This design was run with a modified .lib file in place of the original IHP SG13G2 PDK's. Gate delays, capacitances and power were changed (see the excerpt below), so these are not the results of the original IHP SG13G2. The PDK's .lef, .gds and wire RC files are unchanged.

## config.mk

```make
export PLATFORM = ihp-sg13g2
export DESIGN_NAME = fifo_access_arb
export DESIGN_NICKNAME = d
export VERILOG_FILES = /design/src/rtl/fifo_access_arb.sv
export SDC_FILE = /design/constraint.sdc
export NUM_CORES = 1
export LEC_CHECK = 0
export ABC_AREA = 1
export BUFFER_PORTS_ARGS = -buffer_cell sg13g2_buf_2
export CORE_AREA = 25 25 88 91
export DETAILED_ROUTE_END_ITERATION = 8
export DIE_AREA = 0 0 113 116
export GPL_TIMING_DRIVEN = 0
export LIB_FILES = /design/modified/sg13g2_stdcell_typ_1p20V_25C.lib
export PLACE_DENSITY_LB_ADDON = 0.3
export SLEW_MARGIN = 25
export SYNTH_ARGS = -nofsm -noshare
export SYNTH_HDL_FRONTEND = slang
export SYNTH_SLANG_ARGS = --single-unit
```

## constraint.sdc

```tcl
create_clock -name clk -period 1.2 [get_ports clk]
set_clock_uncertainty 0.05 [all_clocks]
set_input_delay 0.18 -clock clk [delete_from_list [all_inputs] [get_ports clk]]
set_output_delay 0.18 -clock clk [all_outputs]
set_load 0.005 [all_outputs]
```

## src/rtl/fifo_access_arb.sv

```systemverilog
// Write/read access arbiter in front of a synchronous FIFO: two round-robin producers and one
// consumer. Writes and reads strictly alternate while both are pending.
module fifo_access_arb #(
    parameter int unsigned FIFO_DEPTH = 16,
    parameter int unsigned DATA_WIDTH = 8
) (
    input  logic                          clk,
    input  logic                          rst_n,
    input  logic                          req0,
    input  logic                          req1,
    input  logic [DATA_WIDTH-1:0]         din0,
    input  logic [DATA_WIDTH-1:0]         din1,
    output logic                          gnt0,
    output logic                          gnt1,
    input  logic                          rd_req,
    output logic                          rd_gnt,
    output logic                          rd_valid,
    output logic                          fifo_wen,
    output logic                          fifo_ren,
    output logic [DATA_WIDTH-1:0]         fifo_din,
    output logic [$clog2(FIFO_DEPTH):0]   count,
    output logic                          ctrl_full,
    output logic                          ctrl_empty
);

    localparam int unsigned CW = $clog2(FIFO_DEPTH) + 1;
    localparam logic [CW-1:0] MaxCount = CW'(FIFO_DEPTH - 1);
    localparam logic [CW-1:0] One      = CW'(1);

    typedef enum logic [1:0] {StIdle, StWrite, StRead} op_e;

    op_e           state_q, state_d;
    logic          rr_q, rr_d;
    logic [CW-1:0] count_q, count_d;
    logic          rd_valid_q;

    logic can_wr, can_rd, wr_pend, rd_pend, do_wr, do_rd, sel1;

    always_comb begin
        can_wr  = (count_q < MaxCount);
        can_rd  = (count_q != '0);
        wr_pend = (req0 | req1) & can_wr;
        rd_pend = rd_req & can_rd;
        // Write wins a tie unless the previous op was itself a write.
        do_wr   = wr_pend & ~(rd_pend & (state_q == StWrite));
        do_rd   = rd_pend & ~do_wr;
        sel1    = (req0 & req1) ? rr_q : req1;

        gnt0     = 1'b0;
        gnt1     = 1'b0;
        fifo_wen = 1'b0;
        fifo_ren = 1'b0;
        rd_gnt   = 1'b0;
        fifo_din = '0;
        rr_d     = rr_q;
        count_d  = count_q;
        state_d  = StIdle;

        if (do_wr) begin
            fifo_wen = 1'b1;
            fifo_din = sel1 ? din1 : din0;
            gnt0     = ~sel1;
            gnt1     = sel1;
            rr_d     = ~sel1;
            count_d  = count_q + One;
            state_d  = StWrite;
        end else if (do_rd) begin
            fifo_ren = 1'b1;
            rd_gnt   = 1'b1;
            count_d  = count_q - One;
            state_d  = StRead;
        end
    end

    always_ff @(posedge clk or negedge rst_n) begin
        if (!rst_n) begin
            state_q    <= StIdle;
            rr_q       <= 1'b0;
            count_q    <= '0;
            rd_valid_q <= 1'b0;
        end else begin
            state_q    <= state_d;
            rr_q       <= rr_d;
            count_q    <= count_d;
            rd_valid_q <= rd_gnt;
        end
    end

    assign count      = count_q;
    assign rd_valid   = rd_valid_q;
    assign ctrl_full  = ~can_wr;
    assign ctrl_empty = ~can_rd;

endmodule

```

## ihp-sg13g2_excerpts/config.mk

```make
# From ihp-sg13g2/config.mk (excerpt)
# The design's config.mk overrides what is set with ?=.
export DONT_USE_CELLS += \
sg13g2_lgcp_1 \
sg13g2_sighold \
sg13g2_slgcp_1 \
sg13g2_dfrbp_2
export MIN_ROUTING_LAYER    ?= Metal2
export MAX_ROUTING_LAYER    ?= Metal5
```

## ihp-sg13g2_excerpts/tech.lef

```lef
# From ihp-sg13g2/lef/sg13g2_tech.lef (excerpt)
LAYER Metal2
  TYPE ROUTING ;
  DIRECTION VERTICAL ;
  PITCH 0.48 ;
  WIDTH 0.20 ;
END Metal2
LAYER Metal3
  TYPE ROUTING ;
  DIRECTION HORIZONTAL ;
  PITCH 0.42 ;
  WIDTH 0.20 ;
END Metal3
LAYER Metal4
  TYPE ROUTING ;
  DIRECTION VERTICAL ;
  PITCH 0.48 ;
  WIDTH 0.20 ;
END Metal4
LAYER Metal5
  TYPE ROUTING ;
  DIRECTION HORIZONTAL ;
  PITCH 0.42 ;
  WIDTH 0.20 ;
END Metal5
# From ihp-sg13g2/lef/sg13g2_stdcell.lef (excerpt)
SITE CoreSite
  CLASS CORE ;
  SIZE 0.48 BY 3.78 ;
END CoreSite
```

## ihp-sg13g2_excerpts/setRC.tcl

```tcl
# From ihp-sg13g2/setRC.tcl (excerpt)
# kohm/um and pF/um, for estimates until the routed wires are extracted.
set_layer_rc -layer Metal2 -resistance 2.53519E-03 -capacitance 1.69121E-04
set_layer_rc -layer Metal3 -resistance 1.54329E-03 -capacitance 1.82832E-04
set_layer_rc -layer Metal4 -resistance 6.31424E-04 -capacitance 1.66454E-04
set_layer_rc -layer Metal5 -resistance 6.84051E-04 -capacitance 8.57431E-05
set_wire_rc -signal -resistance 2.07259E-03 -capacitance 1.73072E-04
set_wire_rc -clock -resistance 2.48603E-03 -capacitance 1.44812E-04
```

## ihp-sg13g2_excerpts/modified/cells.lib

```liberty
/* modified .lib: these are not the original PDK's values */
/* Excerpt of the modified library that the flow read. Cells: for some kinds of gate, the type with
   the most instances after synthesis (run 1). It also covers part of the worst setup path after
   layout (run 1). Some of that path's arcs have their delay table, with only the index points near
   the path's slews and loads. Of an arc's conditions, only those that set its delay on the path are
   kept. The other tables are samples, cut to their first index points. Other cells, attributes and
   tables are omitted. */
/* /design/modified/sg13g2_stdcell_typ_1p20V_25C.lib (modified) */
library (sg13g2_stdcell_typ_1p20V_25C) {
  delay_model : table_lookup;
  capacitive_load_unit (1,pf);
  leakage_power_unit : "1pW";
  time_unit : "1ns";
  voltage_unit : "1V";
  nom_voltage : 1.2;
  power_lut_template (POWER_7x7ds1) {
    variable_1 : input_transition_time;
    variable_2 : total_output_net_capacitance;
  }
  lu_table_template (TIMING_DELAY_7x7ds1) {
    variable_1 : input_net_transition;
    variable_2 : total_output_net_capacitance;
  }
  power_lut_template (passive_POWER_7x1ds1) {
    variable_1 : input_transition_time;
  }
  cell (sg13g2_a21oi_1) {
    area : 9.072;
    cell_leakage_power : 193.466;
    pin (Y) {
      direction : "output";
      function : "!((A1*A2)+B1)";
    }
    pin (A1) {
      direction : "input";
      capacitance : 0.00286322;
      rise_capacitance : 0.00283662;
      fall_capacitance : 0.00288982;
    }
    pin (A2) {
      direction : "input";
      capacitance : 0.00289702;
      rise_capacitance : 0.00294103;
      fall_capacitance : 0.002853;
    }
    pin (B1) {
      direction : "input";
      capacitance : 0.00273438;
      rise_capacitance : 0.00280136;
      fall_capacitance : 0.0026674;
    }
  }
  cell (sg13g2_a21oi_2) {
    area : 14.5152;
    pin (Y) {
      direction : "output";
      function : "!((A1*A2)+B1)";
      timing () {
        related_pin : "A1";
        timing_sense : negative_unate;
        timing_type : combinational;
        cell_fall (TIMING_DELAY_7x7ds1) {
          index_1 ("0.0186, 0.0966");
          index_2 ("0.001, 0.0468, 0.078");
          values ( \
            "0.0191301, 0.0708234, 0.104847", \
            "0.0337737, 0.0930998, 0.127368" \
          );
        }
      }
    }
    pin (A1) {
      direction : "input";
      capacitance : 0.00552239;
      rise_capacitance : 0.0054702;
      fall_capacitance : 0.00557456;
    }
    pin (A2) {
      direction : "input";
      capacitance : 0.00577627;
      rise_capacitance : 0.00586279;
      fall_capacitance : 0.00568974;
    }
    pin (B1) {
      direction : "input";
      capacitance : 0.0053581;
      rise_capacitance : 0.00549257;
      fall_capacitance : 0.00522363;
    }
  }
  cell (sg13g2_and2_1) {
    area : 9.072;
    cell_leakage_power : 163.756;
    pin (X) {
      direction : "output";
      function : "(A*B)";
      timing () {
        related_pin : "A";
        timing_sense : positive_unate;
        timing_type : combinational;
        cell_rise (TIMING_DELAY_7x7ds1) {
          index_1 ("0.0186, 0.0966");
          index_2 ("0.001, 0.0234");
          values ( \
            "0.0417674, 0.0851017", \
            "0.0620469, 0.105994" \
          );
        }
      }
    }
    pin (A) {
      direction : "input";
      capacitance : 0.0021866;
      rise_capacitance : 0.00218816;
      fall_capacitance : 0.00218504;
    }
    pin (B) {
      direction : "input";
      capacitance : 0.00218106;
      rise_capacitance : 0.00222697;
      fall_capacitance : 0.00213516;
    }
  }
  cell (sg13g2_buf_1) {
    area : 7.2576;
    cell_leakage_power : 176.507;
    pin (X) {
      direction : "output";
      function : "A";
    }
    pin (A) {
      direction : "input";
      capacitance : 0.0024671;
      rise_capacitance : 0.00249908;
      fall_capacitance : 0.00243511;
    }
  }
  cell (sg13g2_buf_2) {
    area : 9.072;
    pin (X) {
      direction : "output";
      function : "A";
      timing () {
        related_pin : "A";
        timing_sense : positive_unate;
        timing_type : combinational;
        cell_rise (TIMING_DELAY_7x7ds1) {
          index_1 ("0.0186, 0.0966, 0.174");
          index_2 ("0.001, 0.0468");
          values ( \
            "0.0398085, 0.0896034", \
            "0.066391, 0.116953", \
            "0.0835904, 0.135205" \
          );
        }
      }
    }
    pin (A) {
      direction : "input";
      capacitance : 0.00285499;
      rise_capacitance : 0.00290267;
      fall_capacitance : 0.00280732;
    }
  }
  cell (sg13g2_dfrbpq_1) {
    area : 48.9888;
    cell_leakage_power : 837.246;
    pin (Q) {
      direction : "output";
      function : "IQ";
    }
    pin (CLK) {
      direction : "input";
      capacitance : 0.00235423;
      rise_capacitance : 0.00252395;
      fall_capacitance : 0.00215622;
      internal_power () {
        rise_power (passive_POWER_7x1ds1) {
          index_1 ("0.0186, 0.0966, 0.174");
          values ( \
            "0.00651761, 0.00628969, 0.00630527" \
          );
        }
      }
    }
    pin (D) {
      direction : "input";
      capacitance : 0.00120668;
      rise_capacitance : 0.0011981;
      fall_capacitance : 0.00121526;
    }
    pin (RESET_B) {
      direction : "input";
      capacitance : 0.00432366;
      rise_capacitance : 0.0043321;
      fall_capacitance : 0.00431662;
    }
    ff (IQ,IQN) {
      clear : "RESET_B'";
      clocked_on : "CLK";
      next_state : "D";
    }
  }
  cell (sg13g2_dfrbpq_2) {
    area : 50.8032;
    pin (Q) {
      direction : "output";
      function : "IQ";
      timing () {
        related_pin : "CLK";
        timing_sense : non_unate;
        timing_type : rising_edge;
        cell_fall (TIMING_DELAY_7x7ds1) {
          index_1 ("0.0186, 0.0966");
          index_2 ("0.001, 0.0468");
          values ( \
            "0.145113, 0.199377", \
            "0.177805, 0.232006" \
          );
        }
      }
    }
    pin (CLK) {
      direction : "input";
      capacitance : 0.0023622;
      rise_capacitance : 0.00253221;
      fall_capacitance : 0.00216385;
    }
    pin (D) {
      direction : "input";
      capacitance : 0.00120979;
      rise_capacitance : 0.00120133;
      fall_capacitance : 0.00121825;
    }
    pin (RESET_B) {
      direction : "input";
      capacitance : 0.00436111;
      rise_capacitance : 0.00436992;
      fall_capacitance : 0.00435378;
    }
    ff (IQ,IQN) {
      clear : "RESET_B'";
      clocked_on : "CLK";
      next_state : "D";
    }
  }
  cell (sg13g2_inv_1) {
    area : 5.4432;
    cell_leakage_power : 100.805;
    pin (Y) {
      direction : "output";
      function : "!(A)";
      internal_power () {
        related_pin : "A";
        rise_power (POWER_7x7ds1) {
          index_1 ("0.0186, 0.0966");
          index_2 ("0.001, 0.0234");
          values ( \
            "0.0013058, 0.00167918", \
            "0.00130541, 0.00147133" \
          );
        }
      }
    }
    pin (A) {
      direction : "input";
      capacitance : 0.00289612;
      rise_capacitance : 0.00294839;
      fall_capacitance : 0.00284387;
    }
  }
  cell (sg13g2_inv_4) {
    area : 10.8864;
    pin (Y) {
      direction : "output";
      function : "!(A)";
      timing () {
        related_pin : "A";
        timing_sense : negative_unate;
        timing_type : combinational;
        cell_fall (TIMING_DELAY_7x7ds1) {
          index_1 ("0.0186, 0.0966, 0.174");
          index_2 ("0.001, 0.0936");
          values ( \
            "0.0154514, 0.0685086", \
            "0.0303813, 0.111793", \
            "0.0379372, 0.144046" \
          );
        }
      }
    }
    pin (A) {
      direction : "input";
      capacitance : 0.0113333;
      rise_capacitance : 0.0115365;
      fall_capacitance : 0.01113;
    }
  }
  cell (sg13g2_nand2_1) {
    area : 7.2576;
    cell_leakage_power : 164.929;
    pin (Y) {
      direction : "output";
      function : "!(A*B)";
      timing () {
        related_pin : "A";
        timing_sense : negative_unate;
        timing_type : combinational;
        cell_fall (TIMING_DELAY_7x7ds1) {
          index_1 ("0.0186, 0.0966, 0.174");
          index_2 ("0.001, 0.0234");
          values ( \
            "0.022612, 0.0931065", \
            "0.0396984, 0.124199", \
            "0.0493295, 0.150898" \
          );
        }
      }
      internal_power () {
        related_pin : "B";
        rise_power (POWER_7x7ds1) {
          index_1 ("0.0186, 0.0966");
          index_2 ("0.001, 0.0234, 0.039");
          values ( \
            "0.00140025, 0.00150616, 0.00148844", \
            "0.00129074, 0.00140844, 0.00141217" \
          );
        }
      }
    }
    pin (A) {
      direction : "input";
      capacitance : 0.00253962;
      rise_capacitance : 0.00257632;
      fall_capacitance : 0.00250291;
    }
    pin (B) {
      direction : "input";
      capacitance : 0.00262075;
      rise_capacitance : 0.00272451;
      fall_capacitance : 0.00251698;
    }
  }
  cell (sg13g2_nor2_1) {
    area : 7.2576;
    cell_leakage_power : 104.484;
    pin (Y) {
      direction : "output";
      function : "!(A+B)";
    }
    pin (A) {
      direction : "input";
      capacitance : 0.00231092;
      rise_capacitance : 0.00228926;
      fall_capacitance : 0.00233258;
    }
    pin (B) {
      direction : "input";
      capacitance : 0.00221849;
      rise_capacitance : 0.00227451;
      fall_capacitance : 0.00216246;
    }
  }
  cell (sg13g2_nor3_2) {
    area : 16.3296;
    pin (Y) {
      direction : "output";
      function : "!(A+B+C)";
      timing () {
        related_pin : "B";
        timing_sense : negative_unate;
        timing_type : combinational;
        cell_rise (TIMING_DELAY_7x7ds1) {
          index_1 ("0.0186, 0.0966, 0.174");
          index_2 ("0.001, 0.0468");
          values ( \
            "0.0621096, 0.258619", \
            "0.0856739, 0.286548", \
            "0.0996528, 0.311688" \
          );
        }
      }
    }
    pin (A) {
      direction : "input";
      capacitance : 0.00437736;
      rise_capacitance : 0.00432737;
      fall_capacitance : 0.00442736;
    }
    pin (B) {
      direction : "input";
      capacitance : 0.00437137;
      rise_capacitance : 0.00437011;
      fall_capacitance : 0.00437261;
    }
    pin (C) {
      direction : "input";
      capacitance : 0.00423461;
      rise_capacitance : 0.00436479;
      fall_capacitance : 0.00410441;
    }
  }
  cell (sg13g2_o21ai_1) {
    area : 9.072;
    cell_leakage_power : 132.972;
    pin (Y) {
      direction : "output";
      function : "!((A1+A2)*B1)";
      timing () {
        related_pin : "B1";
        timing_sense : negative_unate;
        timing_type : combinational;
        when : "(!A1 * A2)";
        cell_rise (TIMING_DELAY_7x7ds1) {
          index_1 ("0.0186, 0.0966");
          index_2 ("0.001, 0.0234");
          values ( \
            "0.0233281, 0.0924381", \
            "0.0444929, 0.131058" \
          );
        }
      }
    }
    pin (A1) {
      direction : "input";
      capacitance : 0.00384357;
      rise_capacitance : 0.00394917;
      fall_capacitance : 0.00373797;
    }
    pin (A2) {
      direction : "input";
      capacitance : 0.00380828;
      rise_capacitance : 0.0040214;
      fall_capacitance : 0.00359517;
    }
    pin (B1) {
      direction : "input";
      capacitance : 0.00365898;
      rise_capacitance : 0.00376157;
      fall_capacitance : 0.00355639;
    }
  }
  cell (sg13g2_xnor2_1) {
    area : 14.5152;
    cell_leakage_power : 350.581;
    pin (Y) {
      direction : "output";
      function : "!(A^B)";
      timing () {
        related_pin : "A";
        timing_sense : non_unate;
        timing_type : combinational;
        cell_rise (TIMING_DELAY_7x7ds1) {
          index_1 ("0.0186, 0.0966, 0.174");
          index_2 ("0.001, 0.0234, 0.039");
          values ( \
            "0.0397092, 0.136083, 0.201733", \
            "0.0598146, 0.159566, 0.225482", \
            "0.0723045, 0.179848, 0.246333" \
          );
        }
      }
    }
    pin (A) {
      direction : "input";
      capacitance : 0.00556557;
      rise_capacitance : 0.00559843;
      fall_capacitance : 0.00553271;
    }
    pin (B) {
      direction : "input";
      capacitance : 0.00503743;
      rise_capacitance : 0.00505851;
      fall_capacitance : 0.00501634;
    }
  }
}
```

Results with the modified .lib:
---- Word level (Yosys, flattened, before mapping) ----
Index checks and enable logic that the tools add are counted.
Widths: inputs -> output; s select.
cells by class
  add/subtract/negate cells ............... 2
  order comparisons ....................... 1
  equal/unequal tests ..................... 1
  muxes and demuxes ....................... 12
  bitwise logic cells ..................... 12
  reduce and logical (&&, ||, !) cells .... 2
operators by type and width
  operator             count
  $mux 8               2
  $mux 5               2
  $and 1x1->1          6
  $mux 1               6
  $add 5x1->5 const B  1
  $lt 5x4->1 const B   1
  $not 1->1            5
  $reduce_bool 5->1    1
  $sub 5x1->5 const B  1
  $mux 2               2
  $eq 2x1->1 const B   1
  $reduce_bool 2->1    1
  $or 1x1->1           1
word-level totals
  flip-flop bits (word level) ............. 9
  bits of input ports ..................... 21
  output and inout bits ................... 21
  word-level logic and storage cells ...... 34

---- Logic depth before layout (Yosys ltp) ----
Gate-level depths: netlist (run 1).
  depth after elaboration ................. 9
  mapped depth ............................ 10
  mapped depth without buffers ............ 10

---- Least setup slack after synthesis (run 1) ----
Ideal clock, no wire load.
  path kind ............................... register to output
  from .................................... register count_q[0], in the netlist count[0]
  to ...................................... output port fifo_din[0]
  data arrival time ....................... 0.685 ns
  data required time ...................... 0.970 ns
  slack ................................... 0.285 ns
  cell stages (with the launch flop) ...... 8
  buffers on the path ..................... 0
  cell sequence ........................... dfrbpq_1 -> nor3_2 -> a21oi_2 -> a21oi_2 -> inv_4 -> nor2_2 -> nand2_1 -> o21ai_1
on the way
  longest elaborated chain between the ends .. 6
  elaborated cells between the ends (all ways) .. 8
  those cells by class .................... order compare (1); mux (1); bitwise (5); reduce/logical (1)
RTL lines
  element                                                             RTL line  RTL
  start: declaration                                                  34        logic [CW-1:0] count_q, count_d;
  start signal: assignment                                            84        count_q <= count_d;
  parallel branches: the longest is 4 deep, another holds $lt 5x4->1  --
  $and 1x1->1 *                                                       45        do_wr = wr_pend & ~(rd_pend & (state_q == StWrite));
  $mux 8 *                                                            59        if (do_wr) begin
  end: declaration                                                    20        output logic [DATA_WIDTH-1:0] fifo_din,
Every way passes the cells marked *.

---- Worst setup path after layout (run 1) ----
  from .................................... register count_q[1], in the netlist count[1]
  to ...................................... output port fifo_din[2]
The elaborated chain is that of the path after synthesis.

---- The excerpt's cells in the synthesized netlist (run 1) ----
instances and area
  cell             count  area of all instances (um^2)
  inv_1            22     119.8
  nand2_1          12     87.1
  o21ai_1          9      81.6
  dfrbpq_1         8      391.9
  a21oi_1          8      72.6
  xnor2_1          4      58.1
  nor2_1           4      29.0
  a21oi_2          3      43.5
  and2_1           2      18.1
  nor3_2           1      16.3
  inv_4            1      10.9
  buf_1            1      7.3
  other types (9)  14     152.4
  all cells        89     1088.6

---- Cell delays on the worst setup path of the routed design (run 1) ----
Loads are pin plus wire capacitance. Wire resistance can move a delay away from a plain table lookup.
start of the path
  path kind ............................... register to output
  clock arrival at the launching flip-flop .. 0.1041 ns
arc by arc
  cell      arc       transitions   input wire delay (ns)  input slew (ns)  load capacitance (pF)  cell delay (ns)
  dfrbpq_2  CLK -> Q  rise -> fall  0.0000                 0.0302           0.0223                 0.1750
  nor3_2    B -> Y    fall -> rise  0.0002                 0.0406           0.0089                 0.1027
  a21oi_2   A1 -> Y   rise -> fall  0.0000                 0.0867           0.0167                 0.0519
  a21oi_2   A1 -> Y   fall -> rise  0.0002                 0.0392           0.0215                 0.0586
  buf_8     A -> X    rise -> rise  0.0002                 0.0592           0.0470                 0.0660
  inv_4     A -> Y    rise -> fall  0.0012                 0.0263           0.0170                 0.0265
  nor2_2    A -> Y    fall -> rise  0.0001                 0.0188           0.0155                 0.0792
  buf_8     A -> X    rise -> rise  0.0002                 0.0785           0.0311                 0.0687
  nand2_1   A -> Y    rise -> fall  0.0001                 0.0218           0.0051                 0.0364
  o21ai_1   B1 -> Y   fall -> rise  0.0000                 0.0302           0.0042                 0.0368
  buf_2     A -> X    rise -> rise  0.0000                 0.0718           0.0100                 0.0678
end of the path
  data arrival time ....................... 0.8762 ns
  data required time ...................... 0.9700 ns
  slack ................................... 0.0938 ns

Results with the modified .lib:
==> summary.md, run 1 <==
| Metric | Value |
|---|---|
| Pleak | 180 nW |
| Root Driver | buf_2 |
| Tapcells | 0 |
| Depth of the CTS H-tree | 1 |
| Hold_ws | 0.184 ns |
| Commonest non-fill, non-tap cell in the layout | buf_2 |
| Final Max Slew Viols | 0 |
| #FFs+latches synth | 8 |
| Max-fanout violation count | 0 |
| Final ANT Viol Nets | 0 |
| Congestion Overflow GR | 0 |
| Non-Filler Instances | 139 |
| Design Area, Final | 0.00157 sq mm |
| Worst slew pin tran | 0.151 ns |
| Total CTS buffers | 3 |
| Core area | 0.00401 sq mm |
| Slowest cell on the critical path | dfrbpq_2 |
| Fmax | 904 MHz |
| Crit Path Class | reg -> out |
| Setup TNS | 0 ns |
| DR iter-0 viols | 25 |
| Sink Count | 8 |
| Via density | 4.71 |
| Synth top area share | 36.0% |
| Synth top area cells | dfrbpq_1 36%, inv_1 11%, nand2_1 8.0%, o21ai_1 7.5%, a21oi_1 6.7% |
| Fin crit share | 92.2% |
| Total power after layout | 1.28 mW |
| Cts hold-fix bufs | 0 |
| Drt drc | 0 |
| Placed Area | 0.00148 sq mm |
| Crit path largest cell delay | 0.18 ns |
| Power Dens Cells | 811 mW/mm^2 |
| Post-synth cell types | 21 |
| Largest net degree at the start of global routing | 9 |
| Synth warn | 1 |
| IO Pins | 42 |
| Tightest Hold Check Type | reg -> reg |
| Worst-Skew Late Latency | 0.10 ns |
| Critical path required time | 0.97 ns |
| Pre-CTS WS | 0.0183 ns |
| Share of cells above drive strength 1 | 45.3% |
| Routed WL per cell | 22.8 microns |
| Minimum clock period | 1.11 ns |
| Die ar. | 0.0131 sq mm |
| HP Start | rr_q$_DFFE_PN0P_ |
| Max Cap Viol | 0 |
| Netlist Area Pre-Place | 0.00109 sq mm |
| Critical path cell sequence | nor3_2 -> a21oi_2 -> a21oi_2 -> buf_8 -> inv_4 -> nor2_2 -> buf_8 -> nand2_1 -> o21ai_1 -> buf_2 |
| Vias | 655 |
| Dpl cells | 133 |
| Vias in the first global route | 677 |
| Die span in x | 113 microns |
| Ant diodes | 0 |
| Area leader, netlist | dfrbpq_1 |
| Syn Inst Count | 89 |
| GP Congestion | 0.558 |
| Post-DP HPWL | 2740 microns |
| Min-Delay Path Depth | 2 |
| GRT Total Usage | 3.41% |
| First-pass GRT wire length | 4800 microns |
| Fin nets | 162 |
| Die Ht | 116 microns |
| Syn_area_per_cell | 12.2 sq um |
| Max IR drop VDD | 2.19 mV |
| WL final | 3170 microns |
| Area grow syn2layout | 44.5% |
| Worst r2r src | count[3]$_DFFE_PN0P_ |
| Critical Path Start | count[1]$_DFFE_PN0P_ |
| Count of final setup violators | 0 |
| Critical Path Fanout Max | 8 |
| Initial antenna violation count | 0 |
| CTS tree | done |
| DRT Pass-1 Iters | 4 |
| Max_slew headroom | 94.0% |
| Final hold vios | 0 |
| Status | completed |
| Setup ws final | 0.0938 ns |
| Commonest cells after routing, fill and taps aside | 45 x buf_2, 22 x inv_1, 12 x nand2_1, 9 x o21ai_1, 8 x a21oi_1 |
| Row count | 17 |
| Final core utilization | 39.2% |
| Post-synthesis sequential area ratio | 36.0% |
| Clock Path Buffers | 2 |
| Clk slew on worst S/H paths | 0.03 ns |
| Critical path capture point type | primary output |
| Port buffer count | 41 |
| R2R cell count | 7 |
| CP startpoint kind | flop |
| Net Count, Synth | 110 |
| Starting density of the core | 27.1% |
| Crit path arrival time | 0.88 ns |
## registers in the layout, indices dropped and copies added, names as in the netlist
signal and cells:
count 5, rd_valid 1, rr_q 1, state_q 1
## synth_stat cells
cell      instances
nand3_1           1
nor2_2            2
a21oi_2           3
nor2b_1           1
nor2b_2           1
and2_1            2
buf_1             1
nand2_2           3
dfrbpq_1          8
inv_1            22
nand2_1          12
xor2_1            1
nand2b_2          1
nand2b_1          3
a21oi_1           8
nor3_2            1
xnor2_1           4
nor2_1            4
inv_4             1
a22oi_1           1
o21ai_1           9
## timing repair
action                                  in CTS  in global routing
setup buffers                                0                  3
pin swaps                                    0                  2
hold endpoints to repair                     0                  0
cloned                                       0                  0
gates resized for setup                      3                  8
endpoints found under the setup margin       9                  9
## power breakdown
group / internal (mW) / switching (mW) / total (mW)
combinational: 0.337 / 0.457 / 0.794
sequential: 0.332 / 0.0665 / 0.399
clock: 0.0316 / 0.0509 / 0.0827
## worst paths after layout
path                       slack (ns)                   end
max                              0.09           fifo_din[2]
min                              0.18      rr_q$_DFFE_PN0P_
max reg2reg                      0.34  count[2]$_DFFE_PN0P_
min reg2reg                      0.18      rr_q$_DFFE_PN0P_
max in group asynchronous        0.87    rd_valid$_DFF_PN0_
min in group asynchronous        0.21  count[0]$_DFFE_PN0P_
## metal layers
layer   vias up  routed length, microns  track usage [%]
Metal5        -                       0                0
Metal4        0                      30                0
Metal3        4                    1550             5.94
Metal2      274                    1590             7.88
Metal1      377                       -                -
## worst max-delay path, delay by kind of cell, from the launching register on
kind | cells | cell delay [ns]
buffers and inverters | 4 | 0.24
AOI/OAI and AO/OA | 3 | 0.15
DFF | 1 | 0.18
and+or+nand+nor | 3 | 0.22
## area by class of cell
cell class | count | area [sq um]
Fill cell | 284 | 2440
Multi-Input combinational cell | 57 | 559
Buffer | 1 | 7.26
Timing Repair Buffer | 47 | 450
Sequential cell | 8 | 399
Inverter | 23 | 131
Clock buffer | 3 | 27.2
## cell families (layout without fill, tap and decap cells)
group           count (synthesis)  count (layout)  synth area share (%)
simple gates                   31              31                  25.5
compound gates                 21              21                  19.2
xor+xnor                        5               5                  6.67
flops                           8               8                  36.0
buf+inv                        24              74                  12.7
Power figures use the tool's default switching activity.
==> run 2: changes to the inputs <==
--- a/config.mk
+++ b/config.mk
@@ -12,6 +12,7 @@
 export DIE_AREA = 0 0 113 116
 export GPL_TIMING_DRIVEN = 0
 export LIB_FILES = /design/modified/sg13g2_stdcell_typ_1p20V_25C.lib
+export MAX_ROUTING_LAYER = Metal4
 export PLACE_DENSITY_LB_ADDON = 0.3
 export SLEW_MARGIN = 25
 export SYNTH_ARGS = -nofsm -noshare
Results with the modified .lib:
==> summary.md, run 2 (same netlist as run 1, synthesis figures left out) <==
| Metric | Value |
|---|---|
| Fill cell total of the finished layout | 284 |
| Final ANT Viol Nets | 0 |
| Worst r2r src | count[3]$_DFFE_PN0P_ |
| Core area | 0.00401 sq mm |
| Tightest Hold Check Type | reg -> reg |
| Depth of the CTS H-tree | 1 |
| Vias | 663 |
| Die ar. | 0.0131 sq mm |
| Commonest cells after routing, fill and taps aside | 45 x buf_2, 22 x inv_1, 12 x nand2_1, 9 x o21ai_1, 8 x a21oi_1 |
| Min-Delay Path Depth | 2 |
| First-pass GRT wire length | 4840 microns |
| Cts hold-fix bufs | 0 |
| Worst R2R End | count[1]$_DFFE_PN0P_ |
| Post-DP HPWL | 2740 microns |
| Congestion Overflow GR | 0 |
| Most frequent CP cell | buf_8 |
| Initial antenna violation count | 0 |
| Crit Path Class | reg -> out |
| Setup TNS | 0 ns |
| Total CTS buffers | 3 |
| Status | completed |
| Fin crit share | 91.9% |
| GRT Total Usage | 4.70% |
| HP Start | rr_q$_DFFE_PN0P_ |
| Area grow syn2layout | 44.5% |
| CP top delay family | buffers and inverters |
| Fin nets | 162 |
| Commonest non-fill, non-tap cell in the layout | buf_2 |
| Drt drc | 0 |
| Ant diodes | 0 |
| R2R cell count | 8 |
| DRT Pass-1 Iters | 2 |
| Pleak | 180 nW |
| Non-Filler Instances | 139 |
| Flop2flop setup slack | 0.34 ns |
| Row count | 17 |
| Tapcells | 0 |
| Starting density of the core | 27.1% |
| Hold_ws | 0.184 ns |
| Metal2 Wirelength | 1590 microns |
| Clk slew on worst S/H paths | 0.03 ns |
| Port buffer count | 41 |
| Critical path capture point type | primary output |
| Die span in x | 113 microns |
| Max FFs per register | 5 |
| Power Dens Cells | 810 mW/mm^2 |
| Critical path cell sequence | and2_1 -> a21oi_1 -> nand2_2 -> a21oi_2 -> buf_8 -> inv_4 -> nor2_2 -> buf_8 -> nand2_1 -> o21ai_1 -> buf_2 |
| Via density | 4.77 |
| Placed Area | 0.00148 sq mm |
| Max-fanout violation count | 0 |
| Metal3 routed wirelength | 1550 microns |
| CTS tree | done |
| GP Congestion | 0.701 |
| CP bufs+invs | 4 |
| Crit path largest cell delay | 0.18 ns |
| Minimum clock period | 1.10 ns |
| Max Cap Viol | 0 |
| Dpl cells | 133 |
| Worst slew pin tran | 0.154 ns |
| CP startpoint kind | flop |
| Share of cells above drive strength 1 | 45.3% |
| Final Max Slew Viols | 0 |
| Crit path arrival time | 0.87 ns |
| Max IR drop VDD | 2.21 mV |
| Design Area, Final | 0.00157 sq mm |
| Routed WL per cell | 22.8 microns |
| Hold path endpoint | rr_q$_DFFE_PN0P_ |
| Max_slew headroom | 93.8% |
| Slowest cell on the critical path | dfrbpq_2 |
| Critical Path Fanout Max | 8 |
| DR iter-0 viols | 22 |
| Count of final setup violators | 0 |
| Fmax | 907 MHz |
| Clock Path Buffers | 2 |
| Root Driver | buf_2 |
| Critical path required time | 0.97 ns |
| Worst-Skew Late Latency | 0.10 ns |
| IO Pins | 42 |
| Vias in the first global route | 677 |
| Sink Count | 8 |
| Die Ht | 116 microns |
| Metal4 wire length | 25 microns |
| WL final | 3170 microns |
| Largest net degree at the start of global routing | 9 |
| Final hold vios | 0 |
run 2: report_power, final:
part	internal (mW)	switching (mW)
Clock	0.0315	0.0494
Combinational	0.337	0.459
Sequential	0.332	0.0659
Total	0.701	0.574
run 2: worst max-delay path by stage:
stage                         start          end  slack (ns)  cells after the start
3_3_place_gp   count[0]$_DFFE_PN0P_  fifo_din[1]        0.13                      8
4_1_cts        count[0]$_DFFE_PN0P_  fifo_din[2]        0.02                     10
3_5_place_dp   count[0]$_DFFE_PN0P_  fifo_din[5]        0.02                     10
6_report       count[3]$_DFFE_PN0P_  fifo_din[1]         0.1                     11
5_1_grt        count[1]$_DFFE_PN0P_  fifo_din[4]      -0.005                     10
2_1_floorplan  count[0]$_DFFE_PN0P_  fifo_din[0]        0.28                      7
run 2: cell type report:
| class | count | area, sq um | share of cell area (%) |
|---|---|---|---|
| inverter | 23 | 131 | 8.30 |
| buffer | 1 | 7.26 | 0.461 |
| timing repair buffer | 47 | 450 | 28.6 |
| clock buffer | 3 | 27.2 | 1.73 |
| sequential | 8 | 399 | 25.4 |
| multi-input combinational | 57 | 559 | 35.5 |
run 2: through the flow:
stage / power (mW) / util [%] / setup WS, ns
global placement: 1.11 / 36.4 / 0.126
global route: 1.44 / 39.2 / -0.00534
detailed placement: 1.15 / 37.0 / 0.0183
floorplan: 0.842 / - / 0.285
finish: 1.27 / 39.2 / 0.0973
CTS: 1.25 / 37.8 / 0.0160
run 2: worst min-delay path, delay by kind of cell (launching register included):
kind,cells,cell delay [ns]
buffers and inverters,1,0.04
DFF,1,0.15
AOI/OAI and AO/OA,1,0.03
run 2: repair_timing:
action                     CTS  global route
setup endpoints to repair    9             9
setup buffers                0             3
hold endpoints to repair     0             0
cloned                       0             0
pin swaps                    0             2
resized for setup            3             8
run 2: routing by layer:
| metal | GRT usage [%] | vias up | share of wire [%] |
|---|---|---|---|
| Metal4 | 0 | 0 | 0.79 |
| Metal3 | 5.94 | 6 | 49 |
| Metal5 | - | - | 0 |
| Metal1 | - | 377 | - |
| Metal2 | 7.84 | 280 | 50 |
==> run 3: changes to the inputs <==
--- a/config.mk
+++ b/config.mk
@@ -10,7 +10,6 @@
 export CORE_AREA = 25 25 88 91
 export DETAILED_ROUTE_END_ITERATION = 8
 export DIE_AREA = 0 0 113 116
-export GPL_TIMING_DRIVEN = 0
 export LIB_FILES = /design/modified/sg13g2_stdcell_typ_1p20V_25C.lib
 export MAX_ROUTING_LAYER = Metal4
 export PLACE_DENSITY_LB_ADDON = 0.3
==> constraint.sdc (replaced) <==
create_clock -name clk -period 1.2 [get_ports clk]
set_clock_uncertainty 0.05 [all_clocks]
set_input_delay 0.12 -clock clk [delete_from_list [all_inputs] [get_ports clk]]
set_output_delay 0.12 -clock clk [all_outputs]
set_load 0.005 [all_outputs]
Results with the modified .lib:
==> summary.md, run 3 (same netlist as run 1, synthesis figures left out) <==
| Metric | Value |
|---|---|
| Clk slew on worst S/H paths | 0.03 ns |
| DRT Pass-1 Iters | 3 |
| Sink Count | 8 |
| Critical path required time | 1.03 ns |
| R2R cell count | 10 |
| Root Driver | buf_2 |
| Count of final setup violators | 0 |
| Post-CTS sizing | 0 |
| GR Util Metal3 | 5.96% |
| Internal power | 0.650 mW |
| Post-DP HPWL | 2730 microns |
| Power Dens Cells | 806 mW/mm^2 |
| Die ar. | 0.0131 sq mm |
| Non-Filler Instances | 135 |
| Commonest cells after routing, fill and taps aside | 44 x buf_2, 22 x inv_1, 12 x nand2_1, 9 x o21ai_1 |
| Fin crit share | 90.1% |
| Post-CTS setup buffer count | 0 |
| Metal2 global-route usage | 7.28% |
| Row count | 17 |
| Max IR drop VDD | 3.63 mV |
| Final hold vios | 0 |
| Status | completed |
| Routed WL per cell | 23.1 microns |
| Final core utilization | 37.5% |
| Psw | 0.560 mW |
| Worst slew pin tran | 0.143 ns |
| Critical Path Fanout Max | 7 |
| Cts hold-fix bufs | 0 |
| Setup TNS | 0 ns |
| CP startpoint kind | flop |
| Ant diodes | 0 |
| Port buffer count | 41 |
| GP Congestion | 0.699 |
| Vias in the first global route | 682 |
| Crit path arrival time | 0.91 ns |
| Total CTS buffers | 3 |
| Share of cells above drive strength 1 | 41.5% |
| Minimum clock period | 1.08 ns |
| WL final | 3120 microns |
| Fill cell total of the finished layout | 266 |
| Pleak | 186 nW |
| IO Pins | 42 |
| Starting density of the core | 27.1% |
| Depth of the CTS H-tree | 1 |
| Worst-Skew Late Latency | 0.10 ns |
| Design Area, Final | 0.00150 sq mm |
| Metal4 Use GR | 0% |
| Unrepaired setup endpoints after global routing | no |
| Largest net degree at the start of global routing | 9 |
| Die span in x | 113 microns |
| Crit Path Class | reg -> out |
| Commonest non-fill, non-tap cell in the layout | buf_2 |
| Fmax | 925 MHz |
| GRT Total Usage | 4.54% |
| Dpl cells | 132 |
| Congestion Overflow GR | 0 |
| Via density | 4.92 |
| Max Cap Viol | 0 |
| Final ANT Viol Nets | 0 |
| Tightest Hold Check Type | in -> async |
| Tapcells | 0 |
| DR iter-0 viols | 15 |
| Vias | 664 |
| CTS tree | done |
| Area grow syn2layout | 38.0% |
| Core area | 0.00401 sq mm |
| Max_slew headroom | 94.3% |
| Clock Path Buffers | 2 |
| Sequential power share | 33.1% |
| Max FFs per register | 5 |
| Switching Fraction | 46.3% |
| Final Max Slew Viols | 0 |
| Max-fanout violation count | 0 |
| Busiest grt layer | Metal2 |
| Initial antenna violation count | 0 |
| Die Ht | 116 microns |
| Clock power share | 7.2% |
| Fin nets | 158 |
| Critical path capture point type | primary output |
| Placed Area | 0.00148 sq mm |
| Drt drc | 0 |
| Logic pwr share | 59.8% |
| First-pass GRT wire length | 4680 microns |
run 3: cell count changes in the layout (fill, tap and decap cells not counted), sizes merged:
cell  delta
buf      -4
run 3: final timing paths:
| check | slack (ns) | start | endpoint |
|---|---|---|---|
| max in group asynchronous | 0.92 | rst_n | count[4]$_DFFE_PN0P_ |
| min in group clk | 0.18 | rd_req | rd_valid$_DFF_PN0_ |
| worst min register to register | 0.18 | rr_q$_DFFE_PN0P_ | rr_q$_DFFE_PN0P_ |
| worst max register to register | 0.22 | count[0]$_DFFE_PN0P_ | count[2]$_DFFE_PN0P_ |
| worst max-delay path | 0.12 | count[0]$_DFFE_PN0P_ | fifo_din[1] |
| worst min-delay path | 0.16 | rst_n | count[1]$_DFFE_PN0P_ |
run 3: power by group through the flow:
| stage | logic (mW) | clock network, mW | registers, mW |
|---|---|---|---|
| 5_1_grt | 0.842 | 0.0977 | 0.418 |
| 2_1_floorplan | 0.453 | 0 | 0.389 |
| 4_1_cts | 0.738 | 0.0880 | 0.404 |
| 6_report | 0.723 | 0.0867 | 0.400 |
| 3_5_place_dp | 0.736 | 0 | 0.405 |
| 3_3_place_gp | 0.722 | 0 | 0.401 |
run 3: cell type report:
type,count,area [sq um],share of cell area [%]
inverter,23,131,8.70
sequential,8,392,26.1
timing repair buffer,44,394,26.2
clock buffer,3,27.2,1.81
multi-input combinational,57,559,37.2
run 3: critical path, cell delays in order (launching register included):
cell and delay (ns):
dfrbpq_1 0.21, nor3_2 0.13, a21oi_2 0.05, a21oi_2 0.06, inv_4 0.04, nor2_2 0.06, buf_1 0.10, nand2_1 0.05
o21ai_1 0.04, buf_2 0.08
run 3: metal layers:
| layer | part of all wire (%) | wire length, microns | vias to the layer above |
|---|---|---|---|
| Metal1 | - | - | 369 |
| Metal2 | 49 | 1520 | 291 |
| Metal3 | 51 | 1590 | 4 |
| Metal4 | 0.19 | 6 | 0 |
| Metal5 | 0 | 0 | - |
run 3: through the flow:
stage	worst slack, ns	total power, mW	hold WS, ns
5_1_grt	0.00122	1.36	0.158
4_1_cts	0.109	1.23	0.157
3_3_place_gp	0.254	1.12	0.176
2_1_floorplan	0.345	0.842	0.154
3_5_place_dp	0.216	1.14	0.176
6_report	0.119	1.21	0.157
